<file path="config.mk">
export PLATFORM = ihp-sg13g2
export DESIGN_NAME = multi_word_add_ctrl
export DESIGN_NICKNAME = d
export VERILOG_FILES = /design/src/rtl/multi_word_add_pkg.sv /design/src/rtl/slice_adder.sv /design/src/rtl/multi_word_add_ctrl.sv
export SDC_FILE = /design/constraint.sdc
export NUM_CORES = 1
export LEC_CHECK = 0
export ABC_AREA = 1
export BUFFER_PORTS_ARGS = -buffer_cell sg13g2_buf_2
export CORE_ASPECT_RATIO = 1.25
export CORE_MARGIN = 30
export CORE_UTILIZATION = 40
export DETAILED_ROUTE_END_ITERATION = 10
export SYNTH_ARGS = -nofsm -noshare
export SYNTH_HDL_FRONTEND = slang
export SYNTH_HIERARCHICAL = 1
export SYNTH_SLANG_ARGS = --single-unit
</file>
<file path="constraint.sdc">
create_clock -name clk -period 2.6 [get_ports clk]
set_clock_uncertainty 0.2 [all_clocks]
set_input_delay 0.39 -clock clk [delete_from_list [all_inputs] [get_ports clk]]
set_output_delay 0.39 -clock clk [all_outputs]
set_load 0.03 [all_outputs]
</file>
<file path="src/rtl/multi_word_add_pkg.sv">
// Shared types and constants for the multi-word add sequencer.
package multi_word_add_pkg;

  localparam int unsigned DEF_WIDTH = 8;
  localparam int unsigned DEF_WORDS = 4;

  typedef enum logic [1:0] {
    ST_IDLE = 2'd0,
    ST_RUN  = 2'd1,
    ST_DONE = 2'd2
  } state_t;

  // Width of the slice index counter; at least one bit even for a single word.
  function automatic int unsigned idx_width(input int unsigned words);
    return (words > 1) ? $clog2(words) : 1;
  endfunction

endpackage

</file>
<file path="src/rtl/slice_adder.sv">
// Combinational WIDTH-bit adder slice: {cout, sum} = a + b + cin.
module slice_adder #(
  parameter int unsigned WIDTH = 8
) (
  input  logic             cin,
  input  logic [WIDTH-1:0] a,
  input  logic [WIDTH-1:0] b,
  output logic             cout,
  output logic [WIDTH-1:0] sum
);

  // Single ripple slice with the carry-out as the extra top bit.
  assign {cout, sum} = {1'b0, a} + {1'b0, b} + (WIDTH+1)'(cin);

endmodule

</file>
<file path="src/rtl/multi_word_add_ctrl.sv">
// Multi-word adder sequencer: one WIDTH-bit slice per clock, LSB slice first,
// carry held in a register between slices.
// Optional macro ADD_SUB_EN adds a 'sub' input selecting A-B.
module multi_word_add_ctrl
  import multi_word_add_pkg::*;
#(
  parameter int unsigned WIDTH = DEF_WIDTH,
  parameter int unsigned WORDS = DEF_WORDS
) (
  input  logic                   clk,
  input  logic                   rst,
`ifdef ADD_SUB_EN
  input  logic                   sub,
`endif
  input  logic                   req_valid,
  output logic                   req_ready,
  input  logic [WIDTH*WORDS-1:0] a,
  input  logic [WIDTH*WORDS-1:0] b,
  input  logic                   cin,
  output logic                   rsp_valid,
  input  logic                   rsp_ready,
  output logic [WIDTH*WORDS-1:0] sum,
  output logic                   cout,
  output logic                   busy
);

  localparam int unsigned N  = WIDTH * WORDS;
  localparam int unsigned IW = idx_width(WORDS);
  localparam logic [IW-1:0] LAST_IDX = IW'(WORDS - 1);

  state_t            state_q, state_d;
  logic [N-1:0]      a_q, b_q;
  logic [IW-1:0]     idx_q;
  logic              carry_q;
  logic              accept_c;
  logic [WIDTH-1:0]  a_slice_c, b_slice_c, s_slice_c;
  logic              co_slice_c;
  logic              cin_first_c;
`ifdef ADD_SUB_EN
  logic              sub_q;
`endif

  // Current operand slices; subtraction inverts B slice by slice.
  always_comb begin
    a_slice_c = a_q[idx_q*WIDTH +: WIDTH];
    b_slice_c = b_q[idx_q*WIDTH +: WIDTH];
`ifdef ADD_SUB_EN
    if (sub_q) b_slice_c = ~b_slice_c;
`endif
  end

  // Carry into slice 0 at capture time; subtraction forces it to 1.
  always_comb begin
    cin_first_c = cin;
`ifdef ADD_SUB_EN
    cin_first_c = cin | sub;
`endif
  end

  slice_adder #(.WIDTH(WIDTH)) u_slice (
    .cin  (carry_q),
    .a    (a_slice_c),
    .b    (b_slice_c),
    .cout (co_slice_c),
    .sum  (s_slice_c)
  );

  // Next-state logic.
  always_comb begin
    state_d  = state_q;
    accept_c = 1'b0;
    case (state_q)
      ST_IDLE: begin
        if (req_valid) begin
          accept_c = 1'b1;
          state_d  = ST_RUN;
        end
      end
      ST_RUN: begin
        if (idx_q == LAST_IDX) state_d = ST_DONE;
      end
      ST_DONE: begin
        if (rsp_ready) state_d = ST_IDLE;
      end
      default: state_d = ST_IDLE;
    endcase
  end

  // State register and registered handshake/status outputs.
  always_ff @(posedge clk or posedge rst) begin
    if (rst) begin
      state_q   <= ST_IDLE;
      req_ready <= 1'b1;
      rsp_valid <= 1'b0;
      busy      <= 1'b0;
    end else begin
      state_q   <= state_d;
      req_ready <= (state_d == ST_IDLE);
      rsp_valid <= (state_d == ST_DONE);
      busy      <= (state_d != ST_IDLE);
    end
  end

  // Operand capture, slice index, carry chain and result registers.
  always_ff @(posedge clk or posedge rst) begin
    if (rst) begin
      a_q     <= '0;
      b_q     <= '0;
      idx_q   <= '0;
      carry_q <= 1'b0;
      sum     <= '0;
      cout    <= 1'b0;
`ifdef ADD_SUB_EN
      sub_q   <= 1'b0;
`endif
    end else if (accept_c) begin
      a_q     <= a;
      b_q     <= b;
      idx_q   <= '0;
      carry_q <= cin_first_c;
`ifdef ADD_SUB_EN
      sub_q   <= sub;
`endif
    end else if (state_q == ST_RUN) begin
      sum[idx_q*WIDTH +: WIDTH] <= s_slice_c;
      carry_q <= co_slice_c;
      idx_q   <= idx_q + IW'(1);
      if (idx_q == LAST_IDX) cout <= co_slice_c;
    end
  end

endmodule

</file>
Word level (Yosys, flattened, before mapping). Cells that the tools add are included.

Add/sub/neg operators: 4. Equality and inequality tests: 4. Shifts and indexed selects: 4. Muxes and demuxes: 11. Bitwise gates (word level): 1. Reduce and logical (&&, ||, !) cells: 6.

Operators with widths (number): $shiftx A32 B6 Y8 (2); $neg A5 Y34 (1); $shift A8 B34 Y32 const A (1); $shiftx A8 B34 Y32 (1); $bwmux W32 (1); $mux W2 (5); $add A8 B8 Y9 (1); $add A9 B1 Y9 (1); $eq A2 B2 Y1 const B (3); $pmux W2 S3 (1); $logic_not A2 Y1 (2); $mux W1 (4); $reduce_bool A2 Y1 (2); $reduce_and A3 Y1 (1); $add A2 B1 Y2 const B (1); $eq A2 B1 Y1 const B (1); $reduce_and A2 Y1 (1); $not A1 Y1 (1).

Flip-flop bits (word level): 105. Bits of input ports: 69. Output and inout port bits: 36. Word-level logic and storage cells: 40.

Logic depth before layout (Yosys ltp). Gate-level depths: netlist of the first run.

Word-level depth: 5. Gate-level depth with buffers: 20. Mapped depth without buffers: 19.

Hierarchy. The synthesis of the first run kept the hierarchy.

Modules (own cells, without submodules): multi_word_add_ctrl (instances 1, cells an instance 497, area an instance 8202.4 µm², seq. area each 5094.8 µm²); slice_adder (instances 1, cells an instance 60, area an instance 569.7 µm², seq. area each 0.0 µm²).

Worst setup path after synthesis of the first run. No wires, ideal clock.

Kind: register -> register. From: reg idx_q[0]. To: reg sum[31]. Arrival: 1.536 ns. Data required time: 2.273 ns. Slack: 0.737 ns. Cell stages (with the launch flop): 20. Period minus slack after synthesis: 1.863 ns. Path through: dfrbpq_1 inv_1 nor2_2 buf_1 a22oi_1 nand2_1 nor2_2 o21ai_1 nand2_1 nand2_2 nand2_2 nand2_2 nand2_2 nand2b_2 nand3_1 nand2_2 nand3_1 nand2_1 inv_1 o21ai_1.

Word-level cells in the longest chain between the ends: 5. Elaborated cells between the ends (all ways): 8. Those cells by class: add/sub: 3; shift: 4; mux: 1.

Ends and longest elaborated chain: start: declaration (RTL line multi_word_add_ctrl.sv:33) `logic [IW-1:0] idx_q;`; start signal: assignment (RTL line multi_word_add_ctrl.sv:127) `idx_q <= idx_q + IW'(1);`; $shiftx A32 B6 Y8 (RTL line multi_word_add_ctrl.sv:45) `a_slice_c = a_q[idx_q*WIDTH +: WIDTH];`; via a_slice_c[0] (RTL line multi_word_add_ctrl.sv:36) `logic [WIDTH-1:0] a_slice_c, b_slice_c, s_slice_c;`; $add A8 B8 Y9 (RTL line slice_adder.sv:13) `assign {cout, sum} = {1'b0, a} + {1'b0, b} + (WIDTH+1)'(cin);`; $add A9 B1 Y9 (RTL line slice_adder.sv:13); via s_slice_c[7] (RTL line multi_word_add_ctrl.sv:36); $shiftx A8 B34 Y32 (RTL line multi_word_add_ctrl.sv:125) `sum[idx_q*WIDTH +: WIDTH] <= s_slice_c;`; $bwmux W32 (RTL line multi_word_add_ctrl.sv:125); end signal: indexed assignment (RTL line multi_word_add_ctrl.sv:125); end: declaration (RTL line multi_word_add_ctrl.sv:22) `output logic [WIDTH*WORDS-1:0] sum,`.

The timed path passes the listed nets, and every way through them passes these cells. A chain may end at the register's enable or synchronous reset.

Final worst setup path of the first run.
From: reg idx_q[1]. To: reg sum[23].

The elaborated chain is that of the path after synthesis.

==> results of run 1 <==
==> kinds of logic after synthesis <==
group                  after synthesis
XOR/XNOR                             7
flip-flops                         104
AO/OA/AOI/OAI                      136
AND/OR/NAND/NOR                    199
buffers and inverters              111
==> worst reg2reg max path, stage by stage (launching register included) <==
cell and delay [ps]:
dfrbpq_1 230, inv_2 60, nor2_2 90, buf_1 180
a21oi_1 100, nand2_1 80, nor2_2 50, o21ai_1 130
nand2_1 90, nand2_2 50, nand2_2 50, nand2_2 40
nand2_2 70, nand2b_2 40, nand3_1 100, nand2_2 60
nand3_1 80, nand2_1 50, inv_1 70, o21ai_1 100
==> routing by layer <==
metal   share of wire [%]  vias to the layer above  track usage (%)  routed length, µm
Metal5                  0                        -                0                  0
Metal4                1.4                        0           0.0809                269
Metal3                 48                       55             9.96               9100
Metal2                 51                     1836             14.2               9710
Metal1                  -                     2159                -                  -
==> cell usage in the layout (no fill, tap or decap), types with 2 or more instances in the layout <==
cell type,Yosys,routed
nand2_1,131,131
buf_2,14,107
dfrbpq_1,104,104
inv_1,85,93
o21ai_1,93,93
buf_1,2,52
a21oi_1,30,30
nor2_1,17,17
nand2_2,17,17
nor2b_1,16,16
buf_16,0,16
a22oi_1,13,13
nand3_1,6,6
nor2_2,5,5
xor2_1,4,4
or2_2,3,3
xnor2_1,3,3
inv_4,2,2
inv_2,2,2
==> registers in the layout (all words and copies together) (netlist names), 2 cells and up <==
| register | flops |
|---|---|
| a_q | 32 |
| b_q | 32 |
| idx_q | 2 |
| sum | 32 |
==> cells in the mapped netlist, drive strengths merged <==
cell / n
a22oi: 13
o21ai: 93
nand3b: 1
nor2: 22
nand3: 6
xnor2: 3
nand2: 148
nand2b: 1
xor2: 4
nor2b: 16
inv: 89
buf: 22
a21oi: 30
or2: 4
and2: 1
dfrbpq: 104
==> metrics by stage <==
stage                     worst slack [ps]  hold WS, ps
final                                  558         66.2
after global routing                   366         45.1
after CTS                              561         44.5
after detailed placement               556         80.0
after global placement                 648         76.8
after floorplan                       13.7         65.8
==> report_power, final <==
| part | switching (µW) | total (µW) | internal, µW |
|---|---|---|---|
| clock network | 465 | 1400 | 930 |
| registers | 283 | 3500 | 3210 |
| logic | 1620 | 2490 | 873 |
==> path summary, 6_finish.rpt <==
path | startpoint | to | slack, ps | depth (start not counted)
worst max-delay path | idx_q[1] | sum[23] | 560 | 19
worst min-delay path | b[3] | b_q[3] | 70 | 3
worst max register to register | idx_q[1] | sum[23] | 560 | 19
worst min register to register | sum[3] | sum[3] | 90 | 2
max in group asynchronous | rst | b_q[23] | 1290 | 5
min in group asynchronous | rst | sum[13] | 270 | 2
==> layout make-up <==
type	count	area, µm²
clock buffers	17	749
multi-input cells	342	2950
inverters	89	499
flip-flops and latches	104	5090
repair buffers	159	1350
clock inverters	8	43.5
fillers	1269	10800
==> results.sh, run 1 <==
export IMPL_grt_pass1_vias=4265
export IMPL_worstPathCellList="inv_2 > nor2_2 > buf_1 > a21oi_1 > nand2_1 > nor2_2 > o21ai_1 > nand2_1 > nand2_2 > nand2_2 > nand2_2 > nand2_2 > nand2b_2 > nand3_1 > nand2_2 > nand3_1 > nand2_1 > inv_1 > o21ai_1"
export IMPL_failed_checks="max-fanout violations"
export IMPL_cts_root_buf="buf_8"
export IMPL_cpMostUsedCell="nand2_2"
export IMPL_tap_cell_count=0
export IMPL_drv_fanout=1
export IMPL_crit_path_top_delay_cell="dfrbpq_1"
export IMPL_power_uw=7390
export IMPL_utilization_pct=49.8
export IMPL_critPathKind="reg -> reg"
export IMPL_cp_max_fo=8
export IMPL_first_pass_iters=4
export IMPL_clk_path_buf_depth=2
export IMPL_synth_compound_area_share_pct=14.3
export IMPL_antenna_left=0
export IMPL_numPortBuffers=104
export IMPL_antenna_found_initial=0
export IMPL_synth_warnings=4
export IMPL_synth_seq_cells=104
export IMPL_synthCells=557
export IMPL_fp_dieH_um=226
export IMPL_status="finished, violations left"
export IMPL_routabilityCongestion=0.560
export IMPL_placed_cells=694
export IMPL_placed_area_um2=9890
export IMPL_drt_wl_total_mm=19.1
export IMPL_endpoint_kind="flip-flop"
export IMPL_n_antenna_cell=0
export IMPL_hpwlAfterDp_mm=15.7
export IMPL_hold_path_class="in -> reg"
export IMPL_synth_xor_xnor_area_share_pct=1.16
export IMPL_num_rows=43
export IMPL_postCtsSetupBuffers=0
export IMPL_startpoint_type="flip-flop"
export IMPL_initial_core_util_pct=40.9
export IMPL_die_w_um=192
export IMPL_cts_num_sinks=104
export IMPL_seq_area_frac_synth_pct=58.1
export IMPL_synth_fp_nets=626
export IMPL_cp_required_ps=2560
export IMPL_finalNonFillerCells=719
export IMPL_slew_headroom_pct=90.1
export IMPL_setup_viol=0
export IMPL_post_route_period_util_pct=78.5
export IMPL_cp_top_family="simple AND/OR/NAND/NOR gates"
export IMPL_cts_clk_slew_worst_paths_ps=30
export IMPL_drive_gt1_share_pct=21.4
export IMPL_synth_top_area_cell="dfrbpq_1"
export IMPL_p_leak_uw=0.734
export IMPL_viasPerCell=5.63
export IMPL_grt_pass1_wl_mm=28.9
export IMPL_arrival_ps=2010
export IMPL_core_area_um2=21500
export IMPL_synthDistinctLibCells=23
export IMPL_cts_buffers=17
export IMPL_drcViolationCount=0
export IMPL_routedWlPerCell_um=26.5
export IMPL_nNetsFinal=782
export IMPL_setup_tns_ps=0
export IMPL_ir_drop_mv=17.2
export IMPL_grt_overflow_total=0
export IMPL_ys_top_cells_by_area="dfrbpq_1 58%, nand2_1 11%, o21ai_1 9.6%, inv_1 5.3%, a21oi_1 3.1%"
export IMPL_die_area_um2=43400
export IMPL_synth_comb_area_leader="simple AND/OR/NAND/NOR gates"
export IMPL_cts_htree_levels=4
export IMPL_yosys_area_share_simple_pct=18.1
export IMPL_track_usage_pct=5.97
export IMPL_syn2layout_area_growth_pct=21.8
export IMPL_yosysTopAreaCellShare_pct=58.1
export IMPL_power_density_nw_per_um2=691
export IMPL_maxCapViolations=0
export IMPL_slowest_delay_ps=230
export IMPL_cts_tree="done"
export IMPL_maxSlewViolCount=0
export IMPL_cp_num_buf_inv=3
export IMPL_rsz0062_at_grt="no"
export IMPL_max_slew_worst_pin_slew_ps=248
export IMPL_syn_avg_cell_area_um2=15.7
export IMPL_finalHoldViolCount=0
export IMPL_grt_max_degree=17
export IMPL_cts_resized=0
export IMPL_final_cell_area_um2=10700
export IMPL_min_period_ps=2040
export IMPL_clock_fmax_mhz=490
export IMPL_cts_hold_buf=0
export IMPL_netlist_area_um2=8770
export IMPL_vias=4050
export IMPL_drt_iter0_drc=141
export IMPL_clock_latency_ps=300
export IMPL_yosys_mux_area_fraction_pct=0
export IMPL_io_pins=105
Note: power is estimated with default switching activity, not from simulation.
==> inputs of run 2 (changes only) <==
Clock period 2.6 ns to 1.8 ns, I/O delays scaled along.
==> run 2 against run 1 <==
  * The flow finishes with violations (max-fanout violations, negative setup slack)
  * Critical path depth down 3
  * Maximum frequency up 12%
  * Non-clock buffer count up 108
  * Cell count up 16%
  * Clock power up 48%
  * Register-to-register slack worse by 580 ps
  * Routed wire length up 5.9%
  * First-iteration DRC count up 31%
  * Global-route usage up 0.25 points
  * Largest cell class unchanged
==> results.sh, run 2 (same netlist as run 1, synthesis figures left out) <==
export IMPL_layout_common_cells="128 x nand2_1, 107 x buf_2, 102 x dfrbpq_1"
export IMPL_setup_viol=10
export IMPL_fp_dieH_um=226
export IMPL_hp_start="cin"
export IMPL_finalHoldViolCount=0
export IMPL_die_area_um2=43400
export IMPL_first_pass_iters=4
export IMPL_initial_core_util_pct=40.9
export IMPL_max_slew_worst_pin_slew_ps=237
export IMPL_maxSlewViolCount=0
export IMPL_clock_latency_ps=300
export IMPL_cts_root_buf="buf_8"
export IMPL_vias=4490
export IMPL_utilization_pct=57.1
export IMPL_startpoint_type="flip-flop"
export IMPL_rsz0062_at_grt="yes"
export IMPL_p_leak_uw=0.671
export IMPL_slew_headroom_pct=90.6
export IMPL_ir_drop_mv=17.7
export IMPL_holdPathEnd="carry_q"
export IMPL_clk_path_buf_depth=2
export IMPL_drt_iter0_drc=185
export IMPL_internal_power_uw=7690
export IMPL_drive_gt1_share_pct=21.2
export IMPL_holdPathStages=3
export IMPL_grt_pass1_wl_mm=30.3
export IMPL_endpoint_kind="flip-flop"
export IMPL_drt_wl_total_mm=20.2
export IMPL_hold_path_class="in -> reg"
export IMPL_clock_fmax_mhz=548
export IMPL_tap_cell_count=0
export IMPL_core_area_um2=21500
export IMPL_sw_frac_of_total_pct=31.9
export IMPL_status="finished, violations left"
export IMPL_cts_buffers=17
export IMPL_critPathKind="reg -> reg"
export IMPL_whs_ps=4.34
export IMPL_min_period_ps=1820
export IMPL_syn2layout_area_growth_pct=39.6
export IMPL_routedWlPerCell_um=24.2
export IMPL_clkPwrFrac_pct=18.3
export IMPL_grt_overflow_total=0
export IMPL_mostFrequentLayoutCell="nand2_1"
export IMPL_setup_tns_ps=-138
export IMPL_cp_max_fo=8
export IMPL_failed_checks="max-fanout violations, negative setup slack"
export IMPL_drv_fanout=1
export IMPL_maxCapViolations=0
export IMPL_seqPwrFrac_pct=44.8
export IMPL_die_w_um=192
export IMPL_switchingPower_uw=3600
export IMPL_r2r_end="sum[30]"
export IMPL_arrival_ps=1800
export IMPL_nNetsFinal=890
export IMPL_cp_required_ps=1780
export IMPL_r2r_start="idx_q[0]"
export IMPL_track_usage_pct=6.21
export IMPL_fin_ws_ps=-23.2
export IMPL_grt_pass1_vias=4636
export IMPL_top_regs="a_q: 32 flops, b_q: 32 flops, sum: 32 flops"
export IMPL_power_frac_comb_pct=36.9
export IMPL_cts_tree="done"
export IMPL_n_antenna_cell=0
export IMPL_cts_htree_levels=4
export IMPL_routabilityCongestion=0.527
export IMPL_antenna_found_initial=0
export IMPL_post_route_period_util_pct=101
export IMPL_viasPerCell=5.38
export IMPL_cts_clk_slew_worst_paths_ps=30
export IMPL_num_rows=43
export IMPL_numPortBuffers=104
export IMPL_grt_max_degree=17
export IMPL_ff2ff_setup_slack_ps=-20
export IMPL_power_density_nw_per_um2=921
export IMPL_antenna_left=0
export IMPL_io_pins=105
export IMPL_hpwlAfterDp_mm=15.7
export IMPL_drcViolationCount=0
export IMPL_rr_worst_depth=16
export IMPL_cts_num_sinks=104
[run 2: changes by cell type in the layout (fill, tap and decap cells not counted), moves of 5 or more]
| cell | delta |
|---|---|
| dlygate4sd3_1 | +65 |
| inv_1 | -7 |
| buf_8 | +5 |
| buf_1 | +44 |
| inv_2 | +7 |
[run 2: power by group through the flow]
stage          logic, µW  registers, µW  clock network (µW)
6_report            4170           5050                2070
5_1_grt             4630           5130                2190
4_1_cts             3860           5060                2100
3_5_place_dp        3760           5080                   0
3_3_place_gp        3670           5070                   0
2_1_floorplan       2370           5250                   0
[run 2: worst max-delay path, cell delays in order (launching register included)]
cell and delay (ps):
dfrbpq_2 220, nand2_2 180, buf_8 130, nor2b_1 70, a21oi_1 50, nand2_1 70, xor2_1 150, nand2_2 70
nand2_2 40, nand2_2 60, nand2_2 50, nand2_2 50, nand2_2 30, nand3_1 120, nor2b_1 110, inv_2 50
o21ai_1 60
[run 2: timing repair]
| item | in CTS | in global routing |
|---|---|---|
| hold buffers | 65 | 0 |
| setup buffers | 1 | 24 |
| endpoints found under the setup margin | 5 | 18 |
| pin swaps | 1 | 24 |
| hold endpoints to repair | 67 | 0 |
| cloned | 0 | 0 |
| gates resized for setup | 1 | 21 |
[run 2: cell type report]
type                       instances  area (µm²)
inverter                          89         512
clock buffer                      24         800
clock inverter                     8        43.5
timing repair buffer             267        2810
sequential                       104        5100
multi-input combinational        342        2980
fill                            1157        9210
[run 2: how the worst max path moves through the flow]
stage | slack, ps | to | cells after the start | start
3_5_place_dp | -30 | sum[30] | 16 | idx_q[1]
2_1_floorplan | 20 | sum[31] | 19 | idx_q[0]
6_report | -20 | sum[30] | 16 | idx_q[0]
3_3_place_gp | 30 | sum[15] | 18 | idx_q[1]
4_1_cts | 2 | sum[7] | 16 | idx_q[1]
5_1_grt | -160 | sum[31] | 18 | idx_q[0]
[run 2: metal layers]
metal,GRT usage (%),vias up,wire length [µm]
Metal5,0,-,0
Metal4,0.253,0,580
Metal3,10.0,78,8820
Metal2,15.1,2032,10800
Metal1,-,2380,-
[run 2: per-stage QoR]
stage          setup slack (ps)  cells  total power, µW  cell area [µm²]
6_report                  -23.2    834            11300            12200
5_1_grt                    -156    834            11900            12200
4_1_cts                    2.20    811            11000            12000
3_5_place_dp              -33.4    713             8840            10000
3_3_place_gp               29.1    713             8740            10000
2_1_floorplan              23.1    557             7620             8830
